## config.mk

```make
export PLATFORM = ihp-sg13g2
export DESIGN_NAME = blink_multi
export DESIGN_NICKNAME = d
export VERILOG_FILES = /design/src/rtl/blink_multi.sv
export SDC_FILE = /design/constraint.sdc
export NUM_CORES = 1
export LEC_CHECK = 0
export BUFFER_PORTS_ARGS = -buffer_cell sg13g2_buf_2
export CORE_MARGIN = 20
export CORE_UTILIZATION = 45
export DETAILED_ROUTE_END_ITERATION = 8
export GPL_TIMING_DRIVEN = 0
export HOLD_SLACK_MARGIN = 0.15
export PLACE_DENSITY = 0.66
export SLEW_MARGIN = 15
export SYNTH_ARGS = -nofsm -noshare
export SYNTH_HDL_FRONTEND = slang
export SYNTH_SLANG_ARGS = --single-unit
```

## constraint.sdc

```tcl
create_clock -name clk -period 1.5 [get_ports clk]
set_clock_uncertainty 0.15 [all_clocks]
set_input_delay 0.45 -clock clk [delete_from_list [all_inputs] [get_ports clk]]
set_output_delay 0.45 -clock clk [all_outputs]
set_load 0.005 [all_outputs]
```

## src/rtl/blink_multi.sv

```systemverilog
// blink_multi: multi-channel LED blink controller.
// One shared down-counting timebase feeds NUM_CH channels. Each channel is
// off, solid, free-running blink, or a counted burst with busy/done handshake.
// Optional build macro: BLINK_STAGGER_EN. When it is defined, odd-index
// channels show the inverted blink phase in modes 10 and 11. Burst timing and
// done behaviour are the same either way.
module blink_multi #(
   parameter int NUM_CH        = 4,
   parameter int PERIOD_CYCLES = 100_000_000,
   parameter int ON_CYCLES     = 50_000_000,
   parameter int CNT_W         = 27,
   parameter int BURST_W       = 4
) (
   input  logic                  clk,
   input  logic                  reset,
   input  logic                  en,
   input  logic [2*NUM_CH-1:0]   mode,
   input  logic [BURST_W-1:0]    burst_len,
   input  logic [NUM_CH-1:0]     start,
   output logic [NUM_CH-1:0]     led,
   output logic [NUM_CH-1:0]     busy,
   output logic [NUM_CH-1:0]     done
);

   localparam logic [CNT_W-1:0] CNT_MAX = CNT_W'(PERIOD_CYCLES - 1);
   // The lit phase occupies the top ON_CYCLES counts of each period.
   // When ON_CYCLES equals PERIOD_CYCLES the threshold is 0, so the LED is always lit.
   localparam logic [CNT_W-1:0] ON_TH   = CNT_W'(PERIOD_CYCLES - ON_CYCLES);

   typedef enum logic [1:0] {ST_IDLE, ST_WAIT, ST_RUN} burst_st_t;

   logic [CNT_W-1:0] cnt_q, cnt_d;
   logic             phase_on, wrap;

   // Next value of the shared timebase: count down, reload at 0, freeze when disabled.
   always_comb begin
      cnt_d = cnt_q;
      if (en) cnt_d = (cnt_q == '0) ? CNT_MAX : cnt_q - CNT_W'(1);
   end

   // Register the timebase.
   always_ff @(posedge clk) begin
      if (!reset) cnt_q <= CNT_MAX;
      else        cnt_q <= cnt_d;
   end

   assign phase_on = (cnt_q >= ON_TH);
   assign wrap     = en && (cnt_q == '0);

   for (genvar i = 0; i < NUM_CH; i++) begin : g_ch
`ifdef BLINK_STAGGER_EN
      localparam bit INV = (i % 2) == 1;
`else
      localparam bit INV = 1'b0;
`endif
      logic [1:0]         ch_mode;
      logic               ph, is_burst, last_wrap;
      burst_st_t          state_q, state_d;
      logic [BURST_W-1:0] rem_q, rem_d;
      logic               led_q, led_d, busy_q, busy_d, done_q, done_d;

      assign ch_mode   = mode[2*i +: 2];
      assign ph        = phase_on ^ INV;
      assign is_burst  = (ch_mode == 2'b11);
      // Final wrap of a burst. The LED is blanked on this edge so that
      // inverted channels do not leak an extra lit cycle.
      assign last_wrap = wrap && (rem_q == BURST_W'(1));

      // Burst FSM next state plus the LED/busy/done outputs it registers.
      always_comb begin
         state_d = state_q;
         rem_d   = rem_q;
         done_d  = 1'b0;
         case (state_q)
            ST_IDLE: begin
               if (en && start[i] && is_burst) begin
                  if (burst_len == '0) done_d = 1'b1;
                  else begin
                     rem_d   = burst_len;
                     state_d = ST_WAIT;
                  end
               end
            end
            ST_WAIT: begin
               if (!is_burst)  state_d = ST_IDLE;
               else if (wrap)  state_d = ST_RUN;
            end
            ST_RUN: begin
               if (!is_burst) state_d = ST_IDLE;
               else if (wrap) begin
                  if (last_wrap) begin
                     state_d = ST_IDLE;
                     done_d  = 1'b1;
                  end else begin
                     rem_d = rem_q - BURST_W'(1);
                  end
               end
            end
            default: state_d = ST_IDLE;
         endcase
         busy_d = (state_d != ST_IDLE);
         case (ch_mode)
            2'b00:   led_d = 1'b0;
            2'b01:   led_d = 1'b1;
            2'b10:   led_d = ph;
            default: led_d = (state_q == ST_RUN) && !last_wrap && ph;
         endcase
      end

      // Per-channel state and output registers.
      always_ff @(posedge clk) begin
         if (!reset) begin
            state_q <= ST_IDLE;
            rem_q   <= '0;
            led_q   <= 1'b0;
            busy_q  <= 1'b0;
            done_q  <= 1'b0;
         end else begin
            state_q <= state_d;
            rem_q   <= rem_d;
            led_q   <= led_d;
            busy_q  <= busy_d;
            done_q  <= done_d;
         end
      end

      assign led[i]  = led_q;
      assign busy[i] = busy_q;
      assign done[i] = done_q;
   end

endmodule

```

# Word-level counts from Yosys, hierarchy flattened
# Index checks and enable logic that the tools add are counted.
word_totals:
  register_bits: 63
  latchBits: 0
  ram_bits: 0
  rom_bits: 0
  in_bits: 19
  output_inout_bits: 12
  word_cells: 197
  memories: 0
op_classes:
  addsub: 5
  mul: 0
  div: 0
  order_cmp: 1
  n_eq_ne: 44
  n_shift: 0
  muxes: 79
  n_bitwise: 0
  n_reduce_logical: 47
ops:
  columns: ["op", "n"]
  rows:
  - ["$mux W4", 17]
  - ["$mux W2", 28]
  - ["$ne A2 B2 Y1 const B", 20]
  - ["$pmux W4 S2", 4]
  - ["$ge A27 B26 Y1 const B", 1]
  - ["$logic_not A27 Y1", 1]
  - ["$mux W27", 1]
  - ["$sub A27 B1 Y27 const B", 1]
  - ["$eq A2 B2 Y1 const B", 12]
  - ["$pmux W2 S3", 4]
  - ["$reduce_and A6 Y1", 4]
  - ["$logic_and A1 B1 Y1", 21]
  - ["$mux W1", 17]
  - ["$eq A2 B1 Y1 const B", 8]
  - ["$eq A4 B1 Y1 const B", 4]
  - ["$logic_not A2 Y1", 8]
  - ["$reduce_bool A2 Y1", 8]
  - ["$sub A4 B1 Y4 const B", 4]
  - ["$pmux W1 S3", 4]
  - ["$pmux W1 S2", 4]
  - ["$logic_not A1 Y1", 4]
  - ["$logic_not A4 Y1", 1]

# Longest topological paths before layout
# Gate-level depths: netlist (run 1).
logic_depth:
  word_depth: 8
  depth_mapped: 8
  ltp_nobuf: 5

# Worst setup path before layout (run 1)
# No wires, ideal clock.
synth_path:
  kind: "input -> register"
  from: "input en"
  to: "register cnt_q[19]"
  setup_time_ps: 122
  t_arrival_ps: 1380
  required_ps: 1228
  slack_ps: -152
  path_stages: 8
  path_buffers: 3
  path_cell_list: "buf_2 > nor2b_2 > nand4_1 > buf_2 > or4_1 > buf_1 > nor2_1 > mux2_1"
synth_rtl:
  columns: ["element", "line", "rtl"]
  rows:
  - ["start, declared", "16", "input logic en,"]
  - ["end signal, assigned", "44", "else cnt_q <= cnt_d;"]
  - ["end, declared", "32", "logic [CNT_W-1:0] cnt_q, cnt_d;"]

# Worst setup path in the final report (run 1)
layout_path:
  from: "register cnt_q[25]"
  to: "register g_ch[3].rem_q[3]"
layout_between:
  elab_chain_len: 5
  word_cells_on_any_way: 6
  cone_classes: "eq/ne (2); reduce/logical (4)"
layout_rtl:
  columns: ["element", "line", "rtl"]
  rows:
  - ["$logic_not A27 Y1 (*)", "48", "assign wrap = en && (cnt_q == '0);"]
  - ["$logic_and A1 B1 Y1 (*)", "48", null]
  - ["$logic_and A1 B1 Y1", "67", "assign last_wrap = wrap && (rem_q == BURST_W'(1));"]
  - ["$ne A2 B2 Y1 (no source line)", null, null]
  - ["$reduce_and A6 Y1 (no source line) (*)", null, null]
  - ["end signal, assigned", "120", "rem_q <= rem_d;"]
  - ["end, declared", "59", "logic [BURST_W-1:0] rem_q, rem_d;"]
# Mark *: on every way between the ends. The rest lies on a longest branch, timed or not.
# A chain may end at the register's enable or synchronous reset.

==> run metrics, run 1 <==
status=finished with violations; failing checks=fanout limit, setup timing; Cell Area, Synth=between 7000 and 8000 µm²; CTS tree=done; GP Congestion=about 0.49; DRC=0; hold_sp=cnt_q[9]; slack of the worst reg-to-reg path=-0.12 ns; post-route setup slack=-0.117 ns; Tcrit/Tclk final=108%; WHS=0.167 ns; WP data arrival=approximately 1.7 ns; max-slew violation count=0; row cnt=32; actual slew at the worst max-slew pin=~0.44 ns; RSZ-0062 raised after global routing=yes; post-synth cell types=34; DRT antenna net count=0; sw power=0.631 mW; setup TNS=-1.66 ns; count of final setup violators=35; Finished Core Util=60.1%; Final min period=approximately 1.6 ns; final wirelength=about 15000 µm; Layout area overhead=28.3%; clock power share=33.8%; final hold viol count=0; Endpoint, Worst Hold=cnt_q[9]; WS Path Type=register to register; FMAX=about 620 MHz; share of cells above drive strength 1=20.9%; number of synthesized register bits=between 60 and 70; hold path depth=2; PortBufs=24; Die ar.=between 20000 and 30000 µm²; TritonCTS Sinks=63; Starting DRT DRC Count=about 230; leakage=424 nW; vias in the first global route=between 3k and 4k; first drt pass iteration count=4; post-synth top area share=43.7%; first-pass GRT wire length=23500 µm; internal power=roughly 3.2 mW; PwrDens=417 nW/µm²; post-synth top area cell=dfrbpq_1; Synth Instances=476; Clock Path Buffers=2; max-fanout violation count=1; critical-path maximum fanout=8; r2r endpoint=g_ch[3].rem_q[3]; dpl hpwl=11000 µm; tap cells=0; drt wl/cell=around 24 µm; sequential area share after synthesis=approximately 44%; Syn. warnings=1; Reg2Reg Depth=9; initial antenna violation count=0; CTS root buf=buf_4; routed vias=3751; die height=165 µm; largest net degree at the start of global routing=17; Antenna diodes=0; Initial Util=a little under half; Hold WC Path Type=register to register; Mean Syn Cell Area=14.9 µm²; Gate power share=under 10%; CP startpoint kind=register; Ports=31; Clock transition at path regs=0.03 ns; All-Layer GR Usage=about 7.8%; H-tree depth=4; worst IR drop on VDD=8810 µV; Vias/cell=around 6.0; Final #Nets=roughly 650; Max-slew headroom=slightly above 80%; Inserted Clock Buffers=17; CP endpoint kind=register; core box area=15100 µm²; Max Cap Viol=0; Sw Share=~17%; fill count=approximately 840; RR Startpoint=cnt_q[25]; sequential group share of total power=approximately 60%; Clock Latency Late Sink=0.33 ns; synth top area cells=dfrbpq_1, a21oi_1, nand2_1; required time of the critical path=between 1.5 and 2 ns; Die Wd=~170 µm; GRT Residual Overflow=0
==> per-layer routing <==
| metal | vias up | track usage [%] | wire (µm) |
|---|---|---|---|
| Metal2 | 1669 | 18.8 | 7470 |
| Metal4 | 4 | 0.151 | 913 |
| Metal1 | 1951 | - | - |
| Metal5 | - | 0.0661 | 30 |
| Metal3 | 127 | 12.6 | 6810 |
==> kinds of logic (layout without fill, tap and decap cells) <==
| group | Yosys count | in the layout | share of synthesized area [%] |
|---|---|---|---|
| AND/OR/NAND/NOR | 237 | 237 | 32.4 |
| AO/OA/AOI/OAI | 97 | 97 | 13.9 |
| flip-flops | 63 | 63 | 43.7 |
| buffers and inverters | 63 | 151 | 6.67 |
| XOR/XNOR | 11 | 11 | 2.26 |
| multiplexers | 4 | 4 | 1.03 |
| other | 1 | 63 | 0.103 |
==> synth_stat cells <==
cell       n
a21o_1    17
a21oi_1   42
a221oi_1   5
a22oi_1    9
and2_1    14
and3_1     3
and3_2     1
and4_1     2
buf_1     38
buf_2      4
buf_4      3
buf_8      1
dfrbpq_1  63
inv_1     17
mux2_1     4
nand2_1   42
nand2b_1  17
nand3_1   23
nand3b_1  12
nand4_1   10
nor2_1    38
nor2b_1    7
nor2b_2    1
nor3_1    18
nor3_2     1
nor4_1    16
nor4_2     8
o21ai_1   24
or2_1     12
or3_1      6
or4_1      6
tiehi      1
xnor2_1    9
xor2_1     2
==> worst max-delay path by stage <==
stage / start / to / slack (ns) / cells past startpoint
floorplan: en / g_ch[3].rem_q[3] / -0.12 / 8
global placement: en / g_ch[3].rem_q[3] / -0.36 / 8
detailed placement: en / g_ch[3].rem_q[3] / -0.75 / 10
CTS: cnt_q[15] / g_ch[3].rem_q[3] / -0.11 / 8
global route: cnt_q[4] / g_ch[3].rem_q[3] / -0.22 / 9
finish: cnt_q[25] / g_ch[3].rem_q[3] / -0.12 / 9
==> cells in the final DEF (no fill, tap or decap), drive strengths merged <==
| cell | instances |
|---|---|
| a22oi | 9 |
| nor4 | 24 |
| inv | 18 |
| xnor2 | 9 |
| a21o | 17 |
| and3 | 4 |
| a221oi | 5 |
| o21ai | 24 |
| nand2 | 42 |
| and2 | 14 |
| nor3 | 19 |
| dlygate4sd3 | 1 |
| a21oi | 42 |
| dfrbpq | 63 |
| or3 | 6 |
| xor2 | 2 |
| buf | 132 |
| or2 | 12 |
| nand3b | 12 |
| tiehi | 63 |
| nor2b | 8 |
| nand3 | 23 |
| nor2 | 38 |
| nand2b | 17 |
| or4 | 6 |
| mux2 | 4 |
| and4 | 2 |
| nand4 | 10 |
==> worst max-delay path: stages, from the launching register on <==
cell and delay [ns]:
dfrbpq_2 0.21, nor4_2 0.16, nand2_1 0.09, buf_2 0.12, buf_4 0.11, or3_1 0.19
buf_8 0.10, buf_16 0.07, o21ai_1 0.15, a21o_1 0.15
==> sequential cells by signal, summed over array words and instances (netlist names) <==
signal,flops
g_ch.led_q,4
g_ch.done_q,4
cnt_q,27
g_ch.state_q,8
g_ch.rem_q,16
g_ch.busy_q,4
==> through the flow <==
step	area [µm²]	setup WS, ns	instances	power (mW)
global placement	7910	-0.365	562	2.50
detailed placement	8030	-0.749	579	2.51
CTS	8830	-0.111	616	3.81
global route	9070	-0.217	626	3.92
finish	9070	-0.117	626	3.79
floorplan	7690	-0.118	538	2.44
==> cell type report <==
cell class	instances	area, µm²	area share (%)
plain buffers	44	513	5.66
clock buffers	17	392	4.32
flip-flops and latches	63	3110	34.3
multi-input cells	349	3660	40.4
inverters	17	94.3	1.04
clock inverters	1	5.44	0.0600
tie cells	63	457	5.04
repair buffers	72	838	9.24
==> power groups by stage <==
stage          logic [mW]  clock network (mW)  registers, mW
6_report            0.238                1.28           2.27
2_1_floorplan       0.156                   0           2.28
3_5_place_dp        0.224                   0           2.29
4_1_cts             0.230                1.31           2.27
5_1_grt             0.263                1.39           2.27
3_3_place_gp        0.214                   0           2.29
==> timing repair <==
action / 4_1_cts / 5_1_grt
endpoints found under the setup margin: 57 / 54
pin swaps: 25 / 33
cloned: 0 / 0
gates resized for setup: 52 / 29
hold buffers: 0 / 1
endpoints found under the hold margin: 0 / 1
setup buffers: 19 / 14
Note: power is estimated with default switching activity, not from simulation.
==> run 2: changes to the inputs <==
REMOVE_ABC_BUFFERS = 1   (was not set)
==> run 2 against run 1 <==
The run still ends with fanout limit, setup timing unresolved. Cell area shrank 2.3%. Worst setup slack gained 0.041 ns. Sequential power is essentially flat. Non-clock buffer count shrank 20. Final cell count shrank 3.2%. Global-route usage shrank 0.26 points. Critical endpoint is now g_ch[0].rem_q[1]. Highest routed layer is now Metal4.
==> run metrics, run 2 (synthesis gave the netlist of run 1 again) <==
worst IR drop on VDD=11800 µV; Clock Path Buffers=2; dpl hpwl=slightly above 10000 µm; initial antenna violation count=0; WS Path Type=register to register; CTS root buf=buf_4; Final #Nets=between 600 and 700; post-route setup slack=-0.0752 ns; Sw Share=~17%; TritonCTS Sinks=63; WL Metal2=just under 8000 µm; clock power share=approximately 34%; most frequent cells in the layout=tiehi, dfrbpq_1, nand2_1; area of the multi-input gates=between 3000 and 4000 µm²; final wirelength=~15000 µm; Setup crit start=cnt_q[15]; Clock transition at path regs=around 0.03 ns; drt wl/cell=roughly 25 µm; WP data arrival=about 1.6 ns; PortBufs=30; largest reg by FF count=cnt_q; Clock Latency Late Sink=approximately 0.33 ns; first drt pass iteration count=4; WHS=~0.17 ns; first-pass GRT wire length=~23000 µm; largest net degree at the start of global routing=17; Antenna diodes=0; max reg flops=27; critical-path maximum fanout=5; GRT Residual Overflow=0; Area after DPL=7610 µm²; leakage=432 nW; Die Wd=roughly 170 µm; sw power=0.625 mW; required time of the critical path=roughly 1.6 ns; DRT antenna net count=0; hold_sp=cnt_q[8]; PwrDens=between 400 and 500 nW/µm²; failing checks=fanout limit, setup timing; row cnt=32; Starting DRT DRC Count=around 260; actual slew at the worst max-slew pin=between 0.4 and 0.5 ns; Hold WC Path Type=register to register; CTS tree=done; Max Cap Viol=0; RSZ-0062 raised after global routing=yes; Vias/cell=6.22; CP startpoint kind=register; CP endpoint kind=register; GP Congestion=around 0.47; Ports=31; Tcrit/Tclk final=105%; Layout area overhead=25.4%; All-Layer GR Usage=between 7 and 8%; die height=165 µm; share of cells above drive strength 1=between 20% and 30%; routed vias=roughly 3.8k; fill count=roughly 840; top flop regs=cnt_q (27), g_ch.rem_q (16), g_ch.state_q (8); Die ar.=27300 µm²; wire length on Metal4=approximately 1000 µm; sequential group share of total power=between 60% and 70%; vias in the first global route=about 3.6k; count of final setup violators=35; max-fanout violation count=1; max-slew violation count=0; Overall Power=about 3.8 mW; H-tree depth=4; most common cell after layout, fill and taps aside=tiehi; FMAX=roughly 630 MHz; internal power=3.14 mW; tap cells=0; DRC=0; Initial Util=46.8%; Final Cell Area=roughly 9000 µm²; Metal3 wire length=approximately 6300 µm; RR Startpoint=cnt_q[15]; Gate power share=between 5 and 6%; final hold viol count=0; core box area=15100 µm²; Max-slew headroom=80.8%; Reg area=3110 µm²; Final min period=1.58 ns; status=finished with violations; Inserted Clock Buffers=17; setup TNS=-1.24 ns
run 2: worst paths after layout:
kind,to,slack [ns],cells after the start
max,g_ch[0].rem_q[1],-0.08,8
min,cnt_q[8],0.17,2
max reg2reg,g_ch[0].rem_q[1],-0.08,8
min reg2reg,cnt_q[8],0.17,2
run 2: metal layers:
metal	track usage, %	up-vias	part of all wire, %
Metal4	0.421	0	6.9
Metal1	-	1917	-
Metal2	18.6	1674	51
Metal5	0	-	0
Metal3	11.7	176	42
run 2: area by class of cell:
type,count,share of cell area [%]
multi-input cells,349,41.2
flip-flops and latches,63,35.1
repair buffers,96,13.0
tie cells,63,5.16
clock buffers,17,4.42
inverters,17,1.04
clock inverters,1,0.0614
run 2: power groups by stage:
stage	Clock [mW]	Combinational (mW)	Sequential, mW
6_report	1.28	0.214	2.27
5_1_grt	1.38	0.237	2.27
4_1_cts	1.31	0.202	2.27
3_5_place_dp	0	0.193	2.29
3_3_place_gp	0	0.181	2.29
2_1_floorplan	0	0.113	2.28
run 2: what timing repair did:
action                                 in CTS  in global routing
gates cloned                                0                  0
setup buffers                              25                 13
gates resized for setup                    49                 41
hold buffers                                0                  3
endpoints found under the hold margin       0                  3
setup endpoints to repair                  55                 53
pin swaps                                  20                 38
run 2: worst max-delay path: stages (launching register included):
cell and delay [ns]:
dfrbpq_2 0.20, or4_1 0.21, or4_1 0.24, buf_8 0.10, buf_1 0.08, nor3_2 0.11
buf_2 0.13, a21o_2 0.14, a21o_1 0.11
run 2: stage by stage:
stage               utilization (%)  instances  worst slack (ns)
floorplan                         -        492            -0.691
global placement               49.1        522             -1.59
detailed placement             50.4        549            -0.927
CTS                            56.2        591           -0.0721
global route                   58.7        606            -0.138
finish                         58.7        606           -0.0752
==> run 3: changes to the inputs <==
TNS_END_PERCENT = 10   (was not set)
==> run 3 against run 2 <==
The flow still finishes with violations (fanout limit, setup timing). Die area is the same. Routed wire length is 3.1% lower. Utilization down 1.8 points. Sequential share of layout area increased by 1.0 points.
==> run metrics, run 3 (synthesis gave the netlist of run 1 again) <==
status=finished with violations; failing checks=fanout limit, setup timing; tap cells=0; Final min period=roughly 1.6 ns; most common cell after layout, fill and taps aside=tiehi; actual slew at the worst max-slew pin=roughly 0.48 ns; DRC=0; Starting DRT DRC Count=approximately 230; core box area=between 15000 and 20000 µm²; Hold WC Path Type=input port to register; CTS root buf=buf_4; RSZ-0062 raised after global routing=yes; GRT Residual Overflow=0; Final #Nets=a little over 600; Layout area overhead=21.5%; Final Cell Area=between 8000 and 9000 µm²; All-Layer GR Usage=under 10%; drt wl/cell=~25 µm; WHS=between 0.15 and 0.2 ns; WS Path Type=register to register; Setup crit start=cnt_q[14]; routed vias=between 3k and 4k; setup TNS=-0.417 ns; final hold viol count=0; final wirelength=between 10000 and 15000 µm; WP data arrival=roughly 1.6 ns; CP endpoint kind=register; Area after DPL=around 7600 µm²; largest net degree at the start of global routing=17; vias in the first global route=roughly 3.6k; max-slew violation count=0; count of final setup violators=16; Max-slew headroom=80.8%; CP startpoint kind=register; top flop regs=cnt_q (27), g_ch.rem_q (16), g_ch.state_q (8); PortBufs=30; row cnt=32; dpl hpwl=10200 µm; Vias/cell=between 6 and 7; Clock transition at path regs=around 0.03 ns; Initial Util=~47%; first drt pass iteration count=4; CTS tree=done; most frequent cells in the layout=tiehi, dfrbpq_1, a21oi_1; Inserted Clock Buffers=17; TritonCTS Sinks=63; hold path depth=3; max-fanout violation count=1; Tcrit/Tclk final=105%; post-route setup slack=-0.0687 ns; worst IR drop on VDD=roughly 11000 µV; Die ar.=around 27000 µm²; Ports=31; H-tree depth=4; FMAX=approximately 640 MHz; Antenna diodes=0; required time of the critical path=between 1.5 and 2 ns; Die Wd=roughly 170 µm; critical-path maximum fanout=6; Reg2Reg Depth=7; hold_sp=mode[3]; largest reg by FF count=cnt_q; Max Cap Viol=0; share of cells above drive strength 1=around 18%; Clock Latency Late Sink=roughly 0.34 ns; PwrDens=about 440 nW/µm²; leakage=roughly 440 nW; Clock Path Buffers=2; DRT antenna net count=0; GP Congestion=roughly 0.47; max reg flops=27; first-pass GRT wire length=approximately 23000 µm; RR Startpoint=cnt_q[14]; initial antenna violation count=0; die height=about 170 µm
-- run 3: changes by cell type in the layout (fill, tap and decap cells not counted), sizes merged --
cell  before  now
buf      110   97
-- run 3: power breakdown --
group	switching [mW]	internal, mW
logic	0.123	0.0853
clock network	0.478	0.805
registers	0.0217	2.25
-- run 3: worst paths after layout --
path / end / slack (ns)
worst max-delay path: g_ch[2].rem_q[3] / -0.07
worst min-delay path: g_ch[1].led_q / 0.17
worst max register to register: g_ch[2].rem_q[3] / -0.07
worst min register to register: cnt_q[9] / 0.18
-- run 3: repair_timing --
item                                    CTS  global route
hold buffers                              0             3
endpoints found under the setup margin   55            49
gates cloned                              0             0
resized for setup                        45            18
endpoints found under the hold margin     0             3
setup buffers                            21             3
pin swaps                                16            21
-- run 3: metrics by stage --
step                total power, mW  cells  utilization (%)  worst slack, ns
floorplan                      2.40    492                -           -0.691
global placement               2.47    522             49.1            -1.59
detailed placement             2.48    549             50.4           -0.927
CTS                            3.78    587             55.7          -0.0721
global route                   3.89    593             56.9           -0.141
finish                         3.76    593             56.9          -0.0687
-- run 3: final cells by class --
| type | instances | area, µm² |
|---|---|---|
| fillers | 860 | 6510 |
| tie cells | 63 | 457 |
| clock inverters | 1 | 5.44 |
| multi-input cells | 349 | 3600 |
| repair buffers | 83 | 942 |
| flip-flops and latches | 63 | 3100 |
| inverters | 17 | 92.5 |
| clock buffers | 17 | 392 |
-- run 3: per-layer routing --
| layer | share of wire [%] | GRT usage, % | wire [µm] | vias up |
|---|---|---|---|---|
| Metal5 | 0.021 | 0 | 3 | - |
| Metal4 | 6.3 | 0.353 | 922 | 2 |
| Metal3 | 43 | 11.6 | 6210 | 139 |
| Metal2 | 51 | 18.5 | 7470 | 1620 |
| Metal1 | - | - | - | 1882 |
-- run 3: worst max-delay path: stages, from the launching register on --
cell and delay (ns):
dfrbpq_2 0.20, or4_1 0.21, or4_1 0.24, buf_8 0.10, or3_1 0.16, buf_8 0.09, o21ai_1 0.15, a21o_1 0.15
